This design was run with a modified .lib file in place of the original IHP SG13G2 PDK's. Gate delays, capacitances and power were changed (see the excerpt below), so these are not the results of the original IHP SG13G2. The PDK's .lef, .gds and wire RC files are unchanged.

`src/rtl/mem_key_controller.sv`:
```
// ----------------------------------------------------------------------------
// mem_key_controller
//
// Drives a 16x8 synchronous RAM from four active-low pushbuttons. KEY[0] and
// KEY[1] step the address down and up. KEY[2] and KEY[3] decrement and
// increment the byte at the current address using a read-modify-write.
//
// Ports:
//   clk    in   1    system clock, all state changes on posedge
//   rst_n  in   1    asynchronous active-low reset
//   KEY    in   4    raw pushbuttons, asynchronous, 0 = pressed
//   dout   in   DW   RAM read data (registered, 1-cycle latency from a)
//   a      out  AW   RAM address
//   din    out  DW   RAM write data
//   we     out  1    RAM write enable, one-cycle pulse per data key press
//
// Handshake: there is no valid/ready pair. A press event is a single-cycle
// pulse that is either consumed in IDLE or dropped; it is never queued.
// ----------------------------------------------------------------------------
module mem_key_controller #(
    parameter int DEBOUNCE_CYCLES = 500_000,
    parameter int AW              = 4,
    parameter int DW              = 8
) (
    input  logic          clk,
    input  logic          rst_n,
    input  logic [3:0]    KEY,
    input  logic [DW-1:0] dout,
    output logic [AW-1:0] a,
    output logic [DW-1:0] din,
    output logic          we
);

    localparam int CW = $clog2(DEBOUNCE_CYCLES + 1);
    // The debounced state flips on the cycle the count would reach
    // DEBOUNCE_CYCLES, so the compare is against one less.
    localparam logic [CW-1:0] CNT_LAST = CW'(DEBOUNCE_CYCLES - 1);

    localparam logic [1:0] S_IDLE   = 2'd0;
    localparam logic [1:0] S_WRITE  = 2'd1;
    localparam logic [1:0] S_SETTLE = 2'd2;

    // Input path state
    logic [3:0]    sync1_q, sync2_q;
    logic [3:0]    deb_q, deb_d;
    logic [CW-1:0] cnt_q [4];
    logic [CW-1:0] cnt_d [4];
    logic [3:0]    press;

    // FSM and output registers
    logic [1:0]    state_q, state_d;
    logic [AW-1:0] a_q, a_d;
    logic [DW-1:0] din_q, din_d;
    logic          we_q, we_d;

    // Debounce: the counter runs only while the synchronised key disagrees
    // with the accepted state, so any bounce back to agreement restarts it.
    always_comb begin
        for (int i = 0; i < 4; i++) begin
            deb_d[i] = deb_q[i];
            cnt_d[i] = '0;
            if (sync2_q[i] != deb_q[i]) begin
                if (cnt_q[i] == CNT_LAST) begin
                    deb_d[i] = sync2_q[i];
                end else begin
                    cnt_d[i] = cnt_q[i] + CW'(1);
                end
            end
        end
    end

    // Press event is the debounced 1->0 edge, seen in the cycle it commits.
    assign press = deb_q & ~deb_d;

    always_comb begin
        state_d = state_q;
        a_d     = a_q;
        din_d   = din_q;
        we_d    = 1'b0;
        case (state_q)
            S_IDLE: begin
                if (press[0]) begin
                    a_d     = a_q - AW'(1);
                    state_d = S_SETTLE;
                end else if (press[1]) begin
                    a_d     = a_q + AW'(1);
                    state_d = S_SETTLE;
                end else if (press[2]) begin
                    din_d   = dout - DW'(1);
                    we_d    = 1'b1;
                    state_d = S_WRITE;
                end else if (press[3]) begin
                    din_d   = dout + DW'(1);
                    we_d    = 1'b1;
                    state_d = S_WRITE;
                end
            end
            S_WRITE: begin
                state_d = S_SETTLE;
            end
            // SETTLE lets the RAM's registered read catch up with the new
            // address or with the byte just written before IDLE trusts dout.
            S_SETTLE: begin
                state_d = S_IDLE;
            end
            default: begin
                state_d = S_IDLE;
            end
        endcase
    end

    always_ff @(posedge clk or negedge rst_n) begin
        if (!rst_n) begin
            sync1_q <= 4'hF;
            sync2_q <= 4'hF;
            deb_q   <= 4'hF;
            for (int i = 0; i < 4; i++) begin
                cnt_q[i] <= '0;
            end
            state_q <= S_IDLE;
            a_q     <= '0;
            din_q   <= '0;
            we_q    <= 1'b0;
        end else begin
            sync1_q <= KEY;
            sync2_q <= sync1_q;
            deb_q   <= deb_d;
            for (int i = 0; i < 4; i++) begin
                cnt_q[i] <= cnt_d[i];
            end
            state_q <= state_d;
            a_q     <= a_d;
            din_q   <= din_d;
            we_q    <= we_d;
        end
    end

    assign a   = a_q;
    assign din = din_q;
    assign we  = we_q;

endmodule

```
`config.mk`:
```
export PLATFORM = ihp-sg13g2
export DESIGN_NAME = mem_key_controller
export DESIGN_NICKNAME = d
export VERILOG_FILES = /design/src/rtl/mem_key_controller.sv
export SDC_FILE = /design/constraint.sdc
export NUM_CORES = 1
export LEC_CHECK = 0
export ABC_AREA = 1
export BUFFER_PORTS_ARGS = -buffer_cell sg13g2_buf_1
export CORE_MARGIN = 20
export CORE_UTILIZATION = 50
export DETAILED_ROUTE_END_ITERATION = 10
export LIB_FILES = /design/modified/sg13g2_stdcell_typ_1p20V_25C.lib
export PLACE_DENSITY = 0.7
export SLEW_MARGIN = 0
export SYNTH_ARGS = -nofsm -noshare
export SYNTH_HDL_FRONTEND = slang
export SYNTH_SLANG_ARGS = --single-unit
```
`constraint.sdc`:
```
create_clock -name clk -period 2.2 [get_ports clk]
set_clock_uncertainty 0.1 [all_clocks]
set_input_delay 0.11 -clock clk [delete_from_list [all_inputs] [get_ports clk]]
set_output_delay 0.11 -clock clk [all_outputs]
set_load 0.01 [all_outputs]
```
`ihp-sg13g2_excerpts/config.mk`:
```
# Some lines of ihp-sg13g2/config.mk
# The design's config.mk overrides what is set with ?=.
export DONT_USE_CELLS += \
sg13g2_lgcp_1 \
sg13g2_sighold \
sg13g2_slgcp_1 \
sg13g2_dfrbp_2
export IO_PLACER_V ?= Metal2
export IO_PLACER_H ?= Metal3
export MIN_ROUTING_LAYER    ?= Metal2
export MAX_ROUTING_LAYER    ?= Metal5
```
`ihp-sg13g2_excerpts/tech.lef`:
```
# Some lines of ihp-sg13g2/lef/sg13g2_tech.lef
LAYER Metal2
  TYPE ROUTING ;
  DIRECTION VERTICAL ;
  PITCH 0.48 ;
  WIDTH 0.20 ;
END Metal2
LAYER Metal3
  TYPE ROUTING ;
  DIRECTION HORIZONTAL ;
  PITCH 0.42 ;
  WIDTH 0.20 ;
END Metal3
LAYER Metal4
  TYPE ROUTING ;
  DIRECTION VERTICAL ;
  PITCH 0.48 ;
  WIDTH 0.20 ;
END Metal4
LAYER Metal5
  TYPE ROUTING ;
  DIRECTION HORIZONTAL ;
  PITCH 0.42 ;
  WIDTH 0.20 ;
END Metal5
# Some lines of ihp-sg13g2/lef/sg13g2_stdcell.lef
SITE CoreSite
  CLASS CORE ;
  SIZE 0.48 BY 3.78 ;
END CoreSite
```
`ihp-sg13g2_excerpts/setRC.tcl`:
```
# Some lines of ihp-sg13g2/setRC.tcl
# kohm/um and pF/um, for estimates until the routed wires are extracted.
set_layer_rc -layer Metal2 -resistance 2.53519E-03 -capacitance 1.69121E-04
set_layer_rc -layer Metal3 -resistance 1.54329E-03 -capacitance 1.82832E-04
set_layer_rc -layer Metal4 -resistance 6.31424E-04 -capacitance 1.66454E-04
set_layer_rc -layer Metal5 -resistance 6.84051E-04 -capacitance 8.57431E-05
set_wire_rc -signal -resistance 2.07259E-03 -capacitance 1.73072E-04
set_wire_rc -clock -resistance 2.48603E-03 -capacitance 1.44812E-04
```
`ihp-sg13g2_excerpts/modified/cells.lib`:
```
/* Modified .lib (not the original IHP SG13G2 values) */
/* An excerpt, not the whole library; the values are the modified ones that the flow read. It holds,
   for a selection of cell families, the type with the most total area after synthesis of run 1. It
   also covers part of the worst setup path after layout of run 1. Some of that path's arcs have
   their delay table, with only the index points near the path's slews and loads. Further tables are
   examples, with their first few index points only. Other cells, attributes and tables are omitted.
   */
/* /design/modified/sg13g2_stdcell_typ_1p20V_25C.lib (modified) */
library (sg13g2_stdcell_typ_1p20V_25C) {
  delay_model : table_lookup;
  capacitive_load_unit (1,pf);
  leakage_power_unit : "1pW";
  time_unit : "1ns";
  voltage_unit : "1V";
  nom_voltage : 1.2;
  power_lut_template (POWER_7x7ds1) {
    variable_1 : input_transition_time;
    variable_2 : total_output_net_capacitance;
  }
  lu_table_template (TIMING_DELAY_7x7ds1) {
    variable_1 : input_net_transition;
    variable_2 : total_output_net_capacitance;
  }
  power_lut_template (passive_POWER_7x1ds1) {
    variable_1 : input_transition_time;
  }
  cell (sg13g2_a21oi_1) {
    area : 9.072;
    cell_leakage_power : 146.531;
    pin (Y) {
      direction : "output";
      function : "!((A1*A2)+B1)";
      max_capacitance : 0.3;
      timing () {
        related_pin : "A1";
        timing_sense : negative_unate;
        timing_type : combinational;
        cell_fall (TIMING_DELAY_7x7ds1) {
          index_1 ("0.0186, 0.0966, 0.174");
          index_2 ("0.001, 0.0234");
          values ( \
            "0.0327744, 0.11145", \
            "0.0569651, 0.146318", \
            "0.072099, 0.176986" \
          );
        }
      }
    }
    pin (A1) {
      direction : "input";
      capacitance : 0.00340573;
    }
    pin (A2) {
      direction : "input";
      capacitance : 0.00344592;
    }
    pin (B1) {
      direction : "input";
      capacitance : 0.00325247;
    }
  }
  cell (sg13g2_and2_1) {
    area : 9.072;
    cell_leakage_power : 211.919;
    pin (X) {
      direction : "output";
      function : "(A*B)";
      max_capacitance : 0.3;
      timing () {
        related_pin : "A";
        timing_sense : positive_unate;
        timing_type : combinational;
        cell_rise (TIMING_DELAY_7x7ds1) {
          index_1 ("0.0186, 0.0966, 0.174");
          index_2 ("0.001, 0.0234");
          values ( \
            "0.0636456, 0.129679", \
            "0.0945477, 0.161515", \
            "0.114827, 0.182587" \
          );
        }
      }
    }
    pin (A) {
      direction : "input";
      capacitance : 0.00213575;
    }
    pin (B) {
      direction : "input";
      capacitance : 0.00213034;
    }
  }
  cell (sg13g2_buf_1) {
    area : 7.2576;
    cell_leakage_power : 147.825;
    pin (X) {
      direction : "output";
      function : "A";
      max_capacitance : 0.3;
    }
    pin (A) {
      direction : "input";
      capacitance : 0.00258026;
    }
  }
  cell (sg13g2_dfrbpq_1) {
    area : 48.9888;
    cell_leakage_power : 755.564;
    pin (Q) {
      direction : "output";
      function : "IQ";
      max_capacitance : 0.3;
      timing () {
        related_pin : "CLK";
        timing_sense : non_unate;
        timing_type : rising_edge;
        cell_rise (TIMING_DELAY_7x7ds1) {
          index_1 ("0.0186, 0.0966");
          index_2 ("0.001, 0.0234");
          values ( \
            "0.128176, 0.181676", \
            "0.158984, 0.212956" \
          );
        }
      }
    }
    pin (CLK) {
      direction : "input";
      capacitance : 0.00243732;
      internal_power () {
        rise_power (passive_POWER_7x1ds1) {
          index_1 ("0.0186, 0.0966");
          values ( \
            "0.0123724, 0.0119398" \
          );
        }
      }
    }
    pin (D) {
      direction : "input";
      capacitance : 0.00124927;
    }
    pin (RESET_B) {
      direction : "input";
      capacitance : 0.00447626;
    }
    ff (IQ,IQN) {
      clear : "RESET_B'";
      clocked_on : "CLK";
      next_state : "D";
    }
  }
  cell (sg13g2_dlygate4sd3_1) {
    area : 16.3296;
    pin (X) {
      direction : "output";
      function : "A";
      max_capacitance : 0.3;
      timing () {
        related_pin : "A";
        timing_sense : positive_unate;
        timing_type : combinational;
        cell_rise (TIMING_DELAY_7x7ds1) {
          index_1 ("0.0186, 0.0966");
          index_2 ("0.001, 0.0234");
          values ( \
            "0.458918, 0.56253", \
            "0.51294, 0.616603" \
          );
        }
      }
    }
    pin (A) {
      direction : "input";
      capacitance : 0.001712;
    }
  }
  cell (sg13g2_inv_1) {
    area : 5.4432;
    cell_leakage_power : 102.065;
    pin (Y) {
      direction : "output";
      function : "!(A)";
      max_capacitance : 0.3;
      timing () {
        related_pin : "A";
        timing_sense : negative_unate;
        timing_type : combinational;
        cell_rise (TIMING_DELAY_7x7ds1) {
          index_1 ("0.0186, 0.0966, 0.174");
          index_2 ("0.001, 0.0234, 0.039");
          values ( \
            "0.0205647, 0.0848969, 0.128137", \
            "0.0398334, 0.127379, 0.172342", \
            "0.0494593, 0.16103, 0.211237" \
          );
        }
      }
      internal_power () {
        related_pin : "A";
        rise_power (POWER_7x7ds1) {
          index_1 ("0.0186, 0.0966, 0.174");
          index_2 ("0.001, 0.0234");
          values ( \
            "0.00218645, 0.00281164", \
            "0.0021858, 0.00246362", \
            "0.00245002, 0.00238342" \
          );
        }
      }
    }
    pin (A) {
      direction : "input";
      capacitance : 0.00298215;
    }
  }
  cell (sg13g2_mux2_1) {
    area : 18.144;
    cell_leakage_power : 507.458;
    pin (X) {
      direction : "output";
      function : "(!S*A0)+(S*A1)";
      max_capacitance : 0.3;
      timing () {
        related_pin : "A0";
        timing_sense : positive_unate;
        timing_type : combinational;
        cell_rise (TIMING_DELAY_7x7ds1) {
          index_1 ("0.0186, 0.0966, 0.174");
          index_2 ("0.001, 0.0234, 0.039");
          values ( \
            "0.0855388, 0.162, 0.210062", \
            "0.12399, 0.200812, 0.248977", \
            "0.150155, 0.227944, 0.276265" \
          );
        }
      }
    }
    pin (A0) {
      direction : "input";
      capacitance : 0.00244688;
    }
    pin (A1) {
      direction : "input";
      capacitance : 0.00253846;
    }
    pin (S) {
      direction : "input";
      capacitance : 0.00444427;
    }
  }
  cell (sg13g2_nand2_1) {
    area : 7.2576;
    cell_leakage_power : 95.0574;
    pin (Y) {
      direction : "output";
      function : "!(A*B)";
      max_capacitance : 0.3;
      timing () {
        related_pin : "A";
        timing_sense : negative_unate;
        timing_type : combinational;
        cell_rise (TIMING_DELAY_7x7ds1) {
          index_1 ("0.0186, 0.0966, 0.174, 0.3294, 0.6408");
          index_2 ("0.001, 0.0234");
          values ( \
            "0.0213549, 0.0816487", \
            "0.0410833, 0.121742", \
            "0.0509285, 0.15351", \
            "0.0632948, 0.202744", \
            "0.0773346, 0.274226" \
          );
        }
      }
    }
    pin (A) {
      direction : "input";
      capacitance : 0.00352083;
    }
    pin (B) {
      direction : "input";
      capacitance : 0.00363331;
    }
  }
  cell (sg13g2_nand2_2) {
    area : 10.8864;
    pin (Y) {
      direction : "output";
      function : "!(A*B)";
      max_capacitance : 0.6;
      timing () {
        related_pin : "B";
        timing_sense : negative_unate;
        timing_type : combinational;
        cell_fall (TIMING_DELAY_7x7ds1) {
          index_1 ("0.0186, 0.0966");
          index_2 ("0.001, 0.0468");
          values ( \
            "0.0315274, 0.125194", \
            "0.0539142, 0.159944" \
          );
        }
      }
    }
    pin (A) {
      direction : "input";
      capacitance : 0.00682178;
    }
    pin (B) {
      direction : "input";
      capacitance : 0.00697002;
    }
  }
  cell (sg13g2_nor2_1) {
    area : 7.2576;
    cell_leakage_power : 112.776;
    pin (Y) {
      direction : "output";
      function : "!(A+B)";
      max_capacitance : 0.3;
      internal_power () {
        related_pin : "B";
        rise_power (POWER_7x7ds1) {
          index_1 ("0.0186, 0.0966, 0.174");
          index_2 ("0.001, 0.0234, 0.039");
          values ( \
            "0.00227585, 0.00270153, 0.00270408", \
            "0.00219086, 0.00244346, 0.00247965", \
            "0.00234786, 0.00242092, 0.00244032" \
          );
        }
      }
    }
    pin (A) {
      direction : "input";
      capacitance : 0.00349678;
    }
    pin (B) {
      direction : "input";
      capacitance : 0.00335692;
    }
  }
  cell (sg13g2_nor2b_2) {
    area : 12.7008;
    pin (Y) {
      direction : "output";
      function : "!(A+!B_N)";
      max_capacitance : 0.6;
      timing () {
        related_pin : "A";
        timing_sense : negative_unate;
        timing_type : combinational;
        cell_rise (TIMING_DELAY_7x7ds1) {
          index_1 ("0.0186, 0.0966, 0.174");
          index_2 ("0.001, 0.0468");
          values ( \
            "0.0313363, 0.170256", \
            "0.0523314, 0.206288", \
            "0.0629373, 0.240538" \
          );
        }
      }
    }
    pin (A) {
      direction : "input";
      capacitance : 0.0065224;
    }
    pin (B_N) {
      direction : "input";
      capacitance : 0.00308254;
    }
  }
  cell (sg13g2_o21ai_1) {
    area : 9.072;
    cell_leakage_power : 272.276;
    pin (Y) {
      direction : "output";
      function : "!((A1+A2)*B1)";
      max_capacitance : 0.3;
      timing () {
        related_pin : "A1";
        timing_sense : negative_unate;
        timing_type : combinational;
        cell_rise (TIMING_DELAY_7x7ds1) {
          index_1 ("0.0186, 0.0966");
          index_2 ("0.001, 0.0234, 0.039");
          values ( \
            "0.0695152, 0.232572, 0.344223", \
            "0.0991622, 0.266273, 0.378219" \
          );
        }
      }
    }
    pin (A1) {
      direction : "input";
      capacitance : 0.00273096;
    }
    pin (A2) {
      direction : "input";
      capacitance : 0.00270589;
    }
    pin (B1) {
      direction : "input";
      capacitance : 0.0025998;
    }
  }
  cell (sg13g2_or2_1) {
    area : 9.072;
    cell_leakage_power : 250.471;
    pin (X) {
      direction : "output";
      function : "(A+B)";
      max_capacitance : 0.3;
      timing () {
        related_pin : "A";
        timing_sense : positive_unate;
        timing_type : combinational;
        cell_rise (TIMING_DELAY_7x7ds1) {
          index_1 ("0.0186, 0.0966, 0.174");
          index_2 ("0.001, 0.0234");
          values ( \
            "0.0462207, 0.10032", \
            "0.0766949, 0.131223", \
            "0.0963475, 0.151588" \
          );
        }
      }
    }
    pin (A) {
      direction : "input";
      capacitance : 0.00212313;
    }
    pin (B) {
      direction : "input";
      capacitance : 0.00197552;
    }
  }
  cell (sg13g2_xnor2_1) {
    area : 14.5152;
    cell_leakage_power : 391.482;
    pin (Y) {
      direction : "output";
      function : "!(A^B)";
      max_capacitance : 0.3;
      timing () {
        related_pin : "A";
        timing_sense : non_unate;
        timing_type : combinational;
        cell_rise (TIMING_DELAY_7x7ds1) {
          index_1 ("0.0186, 0.0966, 0.174");
          index_2 ("0.001, 0.0234");
          values ( \
            "0.0467806, 0.160317", \
            "0.0704665, 0.187981", \
            "0.0851806, 0.211876" \
          );
        }
      }
    }
    pin (A) {
      direction : "input";
      capacitance : 0.00612775;
    }
    pin (B) {
      direction : "input";
      capacitance : 0.00554626;
    }
  }
}
```
# results with the modified .lib
# Cells and area after synthesis of run 1, for the excerpt's cell types
synth_cell_usage:
  columns: ["cell_type", "count", "total_area_um2"]
  rows:
  - ["dfrbpq_1", 103, 5045.8]
  - ["nor2_1", 113, 820.1]
  - ["inv_1", 88, 479.0]
  - ["nand2_1", 33, 239.5]
  - ["nand2_2", 20, 217.7]
  - ["o21ai_1", 21, 190.5]
  - ["xnor2_1", 13, 188.7]
  - ["a21oi_1", 15, 136.1]
  - ["nor2b_2", 6, 76.2]
  - ["and2_1", 6, 54.4]
  - ["buf_1", 5, 36.3]
  - ["mux2_1", 2, 36.3]
  - ["or2_1", 2, 18.1]
  - ["types not in the excerpt (17)", 133, 1418.8]
  - ["total", 560, 8957.7]

# Worst setup path after layout of run 1, arc by arc
# With extracted wires. A load is pins plus wire; the timer also models wire resistance, so a delay can differ from the table's value at that load.
layout_path_start:
  path_type: "register to register"
  launch_clock_arrival_ns: 0.4892
layout_arcs:
  columns: ["cell_type", "pins", "edges", "input_wire_delay_ns", "input_transition_ns", "fanout", "load_cap_pF", "cell_delay_ns", "t_out_ns"]
  rows:
  - ["dfrbpq_1", "CLK to Q", "rise to rise", 0.0000, 0.0530, 3, 0.0176, 0.1815, 0.6707]
  - ["nand2_2", "B to Y", "rise to fall", 0.0001, 0.0651, 2, 0.0103, 0.0653, 0.7361]
  - ["nor2b_2", "A to Y", "fall to rise", 0.0001, 0.0435, 3, 0.0164, 0.0861, 0.8223]
  - ["nand2_2", "A to Y", "rise to fall", 0.0002, 0.0868, 2, 0.0123, 0.0708, 0.8933]
  - ["nor2b_2", "A to Y", "fall to rise", 0.0001, 0.0541, 7, 0.0348, 0.1482, 1.0416]
  - ["nand3_1", "B to Y", "rise to fall", 0.0006, 0.1628, 4, 0.0283, 0.2629, 1.3050]
  - ["nand2_1", "A to Y", "fall to rise", 0.0004, 0.2388, 2, 0.0075, 0.0903, 1.3958]
  - ["a21oi_1", "A1 to Y", "rise to fall", 0.0000, 0.0720, 2, 0.0106, 0.0861, 1.4819]
  - ["a21oi_1", "A1 to Y", "fall to rise", 0.0000, 0.0698, 2, 0.0127, 0.1119, 1.5938]
  - ["a21oi_1", "A1 to Y", "rise to fall", 0.0001, 0.1074, 3, 0.0152, 0.1171, 1.7110]
  - ["nand2_1", "A to Y", "fall to rise", 0.0002, 0.0946, 1, 0.0026, 0.0462, 1.7574]
  - ["dlygate4sd3_1", "A to X", "rise to rise", 0.0000, 0.0344, 1, 0.0040, 0.4838, 2.2412]
  - ["a22oi_1", "B1 to Y", "rise to fall", 0.0000, 0.0507, 1, 0.0020, 0.0450, 2.2863]
layout_path_end:
  arrival_ns: 2.2863
  t_required_ns: 2.4974
  setup_slack_ns: 0.2111

# results with the modified .lib
==> results of run 1 <==
==> flip-flops by register name, indices dropped and copies added, names as in the netlist <==
register  count
cnt_q        76
din           8
a             4
deb_q         4
sync1_q       4
sync2_q       4
state_q       2
we            1
==> worst max-delay path, stage by stage (launching register included) <==
cell           delay (ps)
dfrbpq_1              180
nand2_2                70
nor2b_2                90
nand2_2                70
nor2b_2               150
nand3_1               260
nand2_1                90
a21oi_1                90
a21oi_1               110
a21oi_1               120
nand2_1                50
dlygate4sd3_1         480
a22oi_1                50
==> layout make-up <==
cell class / count / area share
Clock buffer: 26 / 0.0459
Inverter: 88 / 0.0483
Multi-Input combinational cell: 364 / 0.341
Sequential cell: 103 / 0.506
Timing Repair Buffer: 63 / 0.0586
==> stage by stage <==
stage	cells	hold WS, ps	cell area [um^2]
2_1_floorplan	560	49.3	8960
3_3_place_gp	604	50.7	9280
3_5_place_dp	604	50.5	9280
4_1_cts	644	62.8	9960
5_1_grt	644	63.9	9960
6_report	644	62.1	9960
==> cell families after synthesis <==
group                     synth area share
and+or+nand+nor                      0.302
AOI/OAI and AO/OA                   0.0419
DFF                                  0.563
muxes                              0.00405
xor gates and xnor gates            0.0308
buffers and inverters               0.0575
==> power by group through the flow <==
| stage | Sequential, mW | Clock, mW | Combinational [mW] |
|---|---|---|---|
| after CTS | 2.83 | 1.04 | 0.101 |
| after global placement | 2.87 | 0 | 0.0846 |
| final | 2.83 | 1.02 | 0.100 |
| after detailed placement | 2.87 | 0 | 0.0853 |
| after global routing | 2.83 | 1.11 | 0.111 |
| after floorplan | 2.87 | 0 | 0.0400 |
==> final timing paths <==
check | startpoint | endpoint | slack [ps] | cells after the start
max | cnt_q[19]$_DFF_PN0_ | din[4]$_DFFE_PN0P_ | 210 | 12
min | sync1_q[3]$_DFF_PN1_ | sync2_q[3]$_DFF_PN1_ | 60 | 0
max reg2reg | cnt_q[19]$_DFF_PN0_ | din[4]$_DFFE_PN0P_ | 210 | 12
min reg2reg | sync1_q[3]$_DFF_PN1_ | sync2_q[3]$_DFF_PN1_ | 60 | 0
max in group asynchronous | rst_n | cnt_q[6]$_DFF_PN0_ | 910 | 4
min in group asynchronous | rst_n | cnt_q[69]$_DFF_PN0_ | 370 | 2
==> per-layer routing <==
layer / vias to the layer above / wire, um / track usage
Metal1: 2041 / - / -
Metal2: 1659 / 7000 / 0.150
Metal3: 26 / 5900 / 0.0987
Metal4: 0 / 90 / 0
Metal5: - / 0 / 0
==> Yosys cell counts <==
cell type / number
nand3b_1: 3
a22oi_1: 1
nand2_2: 20
nand3_1: 4
nand2b_1: 4
inv_1: 88
a21o_1: 3
nand4_1: 8
nor4_1: 10
nor2_1: 113
or3_1: 1
a21oi_1: 15
o21ai_1: 21
dfrbpq_1: 103
and4_1: 1
nor3_2: 6
buf_1: 5
xnor2_1: 13
or2_1: 2
nor3_1: 65
nor4_2: 4
and3_1: 1
and2_1: 6
nor2_2: 6
nor2b_1: 9
nand2_1: 33
or4_1: 1
xor2_1: 6
mux2_1: 2
nor2b_2: 6
==> timing repair <==
item                                    CTS  global route
endpoints found under the setup margin    0             1
gates resized for setup                   0             1
setup buffers                             0             0
hold buffers                             14             0
hold endpoints to repair                 14             0
==> impl_metrics.env, run 1 <==
export IMPL_synth_largest_area_cell="dfrbpq_1"
export IMPL_cts_htree_levels=4
export IMPL_synth_area_um2=8960
export IMPL_grt_pass1_vias=3872
export IMPL_die_h_um=174
export IMPL_p_int_mw=3.44
export IMPL_hold_path_class="register to register"
export IMPL_ys_seq_area_frac=0.563
export IMPL_ys_warn_count=1
export IMPL_cts_tree="built"
export IMPL_drtPass1Iterations=4
export IMPL_drtIter0Drc=128
export IMPL_antenna_found_initial=0
export IMPL_tns_ps=0
export IMPL_critPathKind="register to register"
export IMPL_final_cell_mix="113 x nor2_1, 103 x dfrbpq_1, 87 x inv_1"
export IMPL_switching_power_uw=504
export IMPL_dp_hpwl_um=9800
export IMPL_synthToLayoutAreaGrowth_pct=11.2
export IMPL_grt_overflow=0
export IMPL_synth_fp_nets=574
export IMPL_cts_sinks=103
export IMPL_cp_start_kind="register"
export IMPL_setup_viol=0
export IMPL_root_buffer="buf_4"
export IMPL_gp_congestion=0.529
export IMPL_violations="fanout limit"
export IMPL_slew_violations=0
export IMPL_switching_share=0.128
export IMPL_synth_top_area_share=0.563
export IMPL_drtAntennaViolNets=0
export IMPL_hold_viol_final=0
export IMPL_fmax_ghz=0.503
export IMPL_power_frac_comb=0.025
export IMPL_num_rows=34
export IMPL_multiInputGateArea_um2=3400
export IMPL_drv_fanout=1
export IMPL_p_clk_frac=0.258
export IMPL_ys_ff_latch=103
export IMPL_min_period_ps=1990
export IMPL_pwr_share_seq=0.717
export IMPL_syn_area_per_cell_um2=16.0
export IMPL_leakagePower_nw=931
export IMPL_via_per_inst=5.79
export IMPL_synthCells=560
export IMPL_drt_total_wl_um=13000
export IMPL_dieWidth_um=174
export IMPL_grt_usage=0.0607
export IMPL_drv_cap=0
export IMPL_arrival_ps=2290
export IMPL_peakVddDrop_v=0.00430
export IMPL_grt_setup_unrepaired="no"
export IMPL_dp_slack_ps=325
export IMPL_seqCellArea_um2=5050
export IMPL_cts_buffer_depth=2
export IMPL_powerDensity_nw_per_um2=396
export IMPL_maxSlewHeadroom=0.883
export IMPL_die_area_um2=30200
export IMPL_vias=3726
export IMPL_finalNetCount=651
export IMPL_diodes=0
export IMPL_synthTopCellsByArea="dfrbpq_1 56%, nor2_1 9.2%, nor3_1 6.6%, inv_1 5.3%, nand2_1 2.7%"
export IMPL_critPathMaxFanout=7
export IMPL_final_core_util=0.581
export IMPL_n_tap_cell=0
export IMPL_period_share=0.904
export IMPL_core_area_um2=17100
export IMPL_portBuffers=26
export IMPL_worst_pin_slew_ps=293
export IMPL_status="finished, violations left"
export IMPL_drcViolationCount=0
export IMPL_drive_above_1_share=0.0932
export IMPL_finalPower_mw=3.95
export IMPL_finalWorstSetupSlack_ps=211
export IMPL_synth_cell_types=30
export IMPL_worst_setup_hold_path_clk_slew_ps=50
export IMPL_num_fill_cells=913
export IMPL_num_io_pins=27
export IMPL_initial_core_util=0.522
export IMPL_grt_max_degree=17
export IMPL_worst_endpoint_required_ps=2500
export IMPL_worstSkewPairLatency_ps=490
export IMPL_post_drt_wl_per_cell_um=20.2
export IMPL_grt_pass1_wl_um=21900
export IMPL_cp_end_kind="register"
export IMPL_final_common_cell="nor2_1"
export IMPL_numCtsBuffers=17
Note: power is estimated with default switching activity, not from simulation.
==> run 2: changes to the inputs <==
- REMOVE_ABC_BUFFERS: unset -> 1
# results with the modified .lib
==> run 2 against run 1 <==
Against the previous run:
- the flow still finishes with violations (fanout limit)
- critical path depth unchanged
- first-iteration DRC count up 30%
- maximum frequency up 0.35%
- design area about the same
- non-clock buffer count up 1
- register-to-register slack about the same
- clock power about the same
- cell count up 0.16%
- core utilization about the same
- global-route usage up 0.13 points
- total power about the same
- die area unchanged
==> impl_metrics.env, run 2 (same netlist as run 1, synthesis figures left out) <==
export IMPL_status="finished, violations left"
export IMPL_violations="fanout limit"
export IMPL_busiest_layer="Metal2"
export IMPL_drive_above_1_share=0.0915
export IMPL_grtUsagemetal2=0.155
export IMPL_cp_end_kind="register"
export IMPL_post_drt_wl_per_cell_um=20.5
export IMPL_reg2reg_setup_slack_ps=220
export IMPL_gp_congestion=0.529
export IMPL_final_cell_mix="113 x nor2_1, 103 x dfrbpq_1, 88 x inv_1"
export IMPL_dpl_cell_area_um2=9280
export IMPL_drt_total_wl_um=13200
export IMPL_tns_ps=0
export IMPL_cts_tree="built"
export IMPL_portBuffers=26
export IMPL_post_cts_setup_buffers=0
export IMPL_dp_hpwl_um=10300
export IMPL_die_h_um=174
export IMPL_numCtsBuffers=17
export IMPL_min_period_ps=1980
export IMPL_setup_viol=0
export IMPL_num_io_pins=27
export IMPL_hold_path_class="register to register"
export IMPL_drtAntennaViolNets=0
export IMPL_period_share=0.901
export IMPL_synthToLayoutAreaGrowth_pct=11.3
export IMPL_num_rows=34
export IMPL_grt_pass1_wl_um=22400
export IMPL_drv_fanout=1
export IMPL_root_buffer="buf_4"
export IMPL_drv_cap=0
export IMPL_arrival_ps=2280
export IMPL_use_metal4=0
export IMPL_finalNetCount=652
export IMPL_holdPathStages=0
export IMPL_cp_start_kind="register"
export IMPL_largest_reg_flops=76
export IMPL_fin_area_um2=9970
export IMPL_powerDensity_nw_per_um2=395
export IMPL_worst_setup_hold_path_clk_slew_ps=50
export IMPL_largest_register="cnt_q"
export IMPL_vias=3759
export IMPL_drtIter0Drc=166
export IMPL_worst_pin_slew_ps=307
export IMPL_drtPass1Iterations=4
export IMPL_cts_htree_levels=4
export IMPL_grt_setup_unrepaired="no"
export IMPL_worstSkewPairLatency_ps=500
export IMPL_diodes=0
export IMPL_critPathMaxFanout=8
export IMPL_final_common_cell="nor2_1"
export IMPL_final_core_util=0.581
export IMPL_maxSlewHeadroom=0.877
export IMPL_fmax_ghz=0.505
export IMPL_slew_violations=0
export IMPL_critPathKind="register to register"
export IMPL_drcViolationCount=0
export IMPL_grt_max_degree=17
export IMPL_ff2ff_path_depth=12
export IMPL_die_area_um2=30200
export IMPL_via_per_inst=5.83
export IMPL_grt_pass1_vias=3893
export IMPL_dp_cells=605
export IMPL_hold_viol_final=0
export IMPL_core_area_um2=17100
export IMPL_num_fill_cells=897
export IMPL_leakagePower_nw=938
export IMPL_antenna_found_initial=0
export IMPL_cts_buffer_depth=2
export IMPL_finalPower_mw=3.94
export IMPL_dieWidth_um=174
export IMPL_n_tap_cell=0
export IMPL_worst_endpoint_required_ps=2500
export IMPL_instances_no_fill=645
export IMPL_cts_sinks=103
export IMPL_peakVddDrop_v=0.00749
export IMPL_grt_overflow=0
export IMPL_use_metal3=0.0997
export IMPL_grt_usage=0.0621
export IMPL_initial_core_util=0.522
run 2: cell types whose count changed in the layout (fill, tap and decap cells not counted):
cell,delta
buf_1,+1
inv_1,+1
inv_2,-1
run 2: worst paths after layout:
| kind | from | endpoint |
|---|---|---|
| worst max-delay path | cnt_q[19]$_DFF_PN0_ | din[4]$_DFFE_PN0P_ |
| worst min-delay path | sync1_q[0]$_DFF_PN1_ | sync2_q[0]$_DFF_PN1_ |
| worst max register to register | cnt_q[19]$_DFF_PN0_ | din[4]$_DFFE_PN0P_ |
| worst min register to register | sync1_q[0]$_DFF_PN1_ | sync2_q[0]$_DFF_PN1_ |
| max in group asynchronous | rst_n | cnt_q[44]$_DFF_PN0_ |
| min in group asynchronous | rst_n | din[4]$_DFFE_PN0P_ |
run 2: repair_timing:
action | CTS | global route
gates resized for setup | 0 | 0
hold endpoints to repair | 13 | 0
hold buffers | 14 | 0
run 2: per-layer routing:
metal,wire [um],vias to the layer above
Metal1,-,2050
Metal2,7180,1670
Metal3,5870,39
Metal4,191,0
Metal5,0,-
run 2: cell type report:
cell class / instances / area (um^2) / area share
timing repair buffer: 64 / 591 / 0.0593
sequential: 103 / 5050 / 0.506
clock buffer: 26 / 457 / 0.0459
multi-input combinational: 364 / 3400 / 0.341
inverter: 88 / 479 / 0.0480
run 2: worst max-delay path, cell delays in order, from the launching register on:
cell and delay [ps]:
dfrbpq_1 180, nand2_2 70, nor2b_2 90, nand2_2 70, nor2b_2 140, nand3_1 170
inv_1 170, nand2_1 100, a21oi_1 110, a21oi_1 110, nand2_1 40, dlygate4sd3_1 490
a22oi_1 50
run 2: through the flow:
step                      hold WS [ps]  setup WS, ps
final                             61.4           218
after detailed placement          49.9           286
after floorplan                   49.3           482
after global placement            49.7           387
after CTS                         61.9           222
after global routing              64.2          61.8
run 2: power breakdown:
part           total (mW)  switching [mW]  internal (mW)
Combinational       0.101          0.0591         0.0422
Clock                1.01           0.431          0.581
Sequential           2.83         0.00878           2.82
==> run 3: changes to the inputs <==
- CORE_ASPECT_RATIO: unset -> 1.25
# results with the modified .lib
==> run 3 against run 2 <==
Against the previous run:
- the run still ends with fanout limit unresolved
- largest power group unchanged
- critical path depth unchanged
- sequential power about the same
- clock power up 63%
- via count unchanged
- sequential share of layout area down 1.7 points
- hold slack worse by 3.6 ps
- flip-flop and latch count unchanged
- design area up 3.4%
==> impl_metrics.env, run 3 (same netlist as run 1, synthesis figures left out) <==
export IMPL_status="finished, violations left"
export IMPL_violations="fanout limit"
export IMPL_vias=3759
export IMPL_root_buffer="buf_8"
export IMPL_cpMostUsedCell="a21oi_1"
export IMPL_via_per_inst=5.85
export IMPL_drcViolationCount=0
export IMPL_crit_chain="nand2_2, nor2b_2, nand2_2, nor2b_2, nand3_1, nand2_1, a21oi_1, a21oi_1, a21oi_1, nand2_1, dlygate4sd3_1, a22oi_1"
export IMPL_critPathMaxFanout=7
export IMPL_portBuffers=26
export IMPL_dr_wl_metal3_um=5560
export IMPL_final_cell_mix="113 x nor2_1, 103 x dfrbpq_1, 87 x inv_1"
export IMPL_wl_metal2_um=7240
export IMPL_grt_usage=0.0629
export IMPL_fmax_ghz=0.494
export IMPL_die_area_um2=30300
export IMPL_maxSlewHeadroom=0.875
export IMPL_num_fill_cells=887
export IMPL_cts_buffer_depth=2
export IMPL_critPathKind="register to register"
export IMPL_slew_violations=0
export IMPL_hold_path_class="register to register"
export IMPL_finalNetCount=650
export IMPL_diodes=0
export IMPL_finalPower_mw=4.58
export IMPL_cts_tree="built"
export IMPL_drive_above_1_share=0.0949
export IMPL_cts_sinks=103
export IMPL_grt_pass1_wl_um=22400
export IMPL_grt_pass1_vias=3909
export IMPL_num_io_pins=27
export IMPL_drtIter0Drc=124
export IMPL_drtPass1Iterations=4
export IMPL_hold_viol_final=0
export IMPL_tns_ps=0
export IMPL_worst_endpoint_required_ps=2440
export IMPL_final_common_cell="nor2_1"
export IMPL_arrival_ps=2260
export IMPL_drt_total_wl_um=13100
export IMPL_drv_fanout=1
export IMPL_grt_setup_unrepaired="no"
export IMPL_cts_htree_levels=4
export IMPL_powerDensity_nw_per_um2=444
export IMPL_core_area_um2=17200
export IMPL_synthToLayoutAreaGrowth_pct=15.1
export IMPL_dieWidth_um=160
export IMPL_largest_register="cnt_q"
export IMPL_antenna_found_initial=0
export IMPL_numCtsBuffers=17
export IMPL_post_drt_wl_per_cell_um=20.3
export IMPL_dp_hpwl_um=9940
export IMPL_drv_cap=0
export IMPL_worst_pin_slew_ps=313
export IMPL_drtAntennaViolNets=0
export IMPL_largest_reg_flops=76
export IMPL_cpPeakStageDelay_ps=490
export IMPL_grt_overflow=0
export IMPL_die_h_um=190
export IMPL_initial_core_util=0.522
export IMPL_worstSkewPairLatency_ps=440
export IMPL_period_share=0.921
export IMPL_cp_start_kind="register"
export IMPL_setup_viol=0
export IMPL_post_cts_setup_buffers=0
export IMPL_cp_end_kind="register"
export IMPL_min_period_ps=2030
export IMPL_peakVddDrop_v=0.00442
export IMPL_n_tap_cell=0
export IMPL_worst_setup_hold_path_clk_slew_ps=40
export IMPL_dr_wl_metal4_um=262
export IMPL_gp_congestion=0.515
export IMPL_grt_max_degree=17
export IMPL_cp_slowest_cell="dlygate4sd3_1"
export IMPL_leakagePower_nw=905
export IMPL_num_rows=38
[run 3: cell count changes in the layout (fill, tap and decap cells not counted), sizes merged]
cell         delta
buf             -1
dlygate4sd3     -1
[run 3: layout make-up]
type / instances / area, um^2 / share of cell area
clock buffer: 26 / 815 / 0.0790
inverter: 88 / 481 / 0.0466
multi-input combinational: 364 / 3400 / 0.330
sequential: 103 / 5050 / 0.490
timing repair buffer: 62 / 570 / 0.0553
[run 3: worst max-delay path: cells and delay by family (launching register included)]
family          cells  cell delay [ps]
buf+inv             1              490
compound gates      4              370
simple gates        7              790
flops               1              180
[run 3: routing by layer]
metal | global-route usage | part of all wire | up-vias
Metal1 | - | - | 2042
Metal2 | 0.162 | 0.55 | 1662
Metal3 | 0.0970 | 0.43 | 55
Metal4 | 0.000747 | 0.020 | 0
Metal5 | 0 | 0 | -
[run 3: per-stage QoR]
| stage | setup WS (ps) | hold slack (ps) | area [um^2] | std cells | util |
|---|---|---|---|---|---|
| global placement | 380 | 50.7 | 9280 | 604 | 0.540 |
| detailed placement | 300 | 51.7 | 9280 | 604 | 0.540 |
| CTS | 142 | 61.0 | 10300 | 643 | 0.600 |
| global route | 19.4 | 51.9 | 10300 | 643 | 0.600 |
| finish | 174 | 57.8 | 10300 | 643 | 0.600 |
| floorplan | 482 | 49.3 | 8920 | 555 | - |
[run 3: path summary, 6_finish.rpt]
kind,slack (ps),start,cells past startpoint,end
worst min-delay path,60,sync1_q[1]$_DFF_PN1_,0,sync2_q[1]$_DFF_PN1_
worst max register to register,170,cnt_q[19]$_DFF_PN0_,12,din[4]$_DFFE_PN0P_
max in group asynchronous,1340,rst_n,4,cnt_q[8]$_DFF_PN0_
min in group asynchronous,110,rst_n,2,cnt_q[35]$_DFF_PN0_
worst min register to register,60,sync1_q[1]$_DFF_PN1_,0,sync2_q[1]$_DFF_PN1_
worst max-delay path,170,cnt_q[19]$_DFF_PN0_,12,din[4]$_DFFE_PN0P_
[run 3: report_power, final]
| part | internal, mW | total [mW] | switching [mW] |
|---|---|---|---|
| sequential | 2.83 | 2.83 | 0.00868 |
| combinational | 0.0412 | 0.0994 | 0.0581 |
| clock | 1.11 | 1.65 | 0.537 |
[run 3: repair_timing]
action / 4_1_cts / 5_1_grt
gates resized for setup: 0 / 1
hold endpoints to repair: 12 / 0
hold buffers: 13 / 0
setup endpoints to repair: 0 / 1
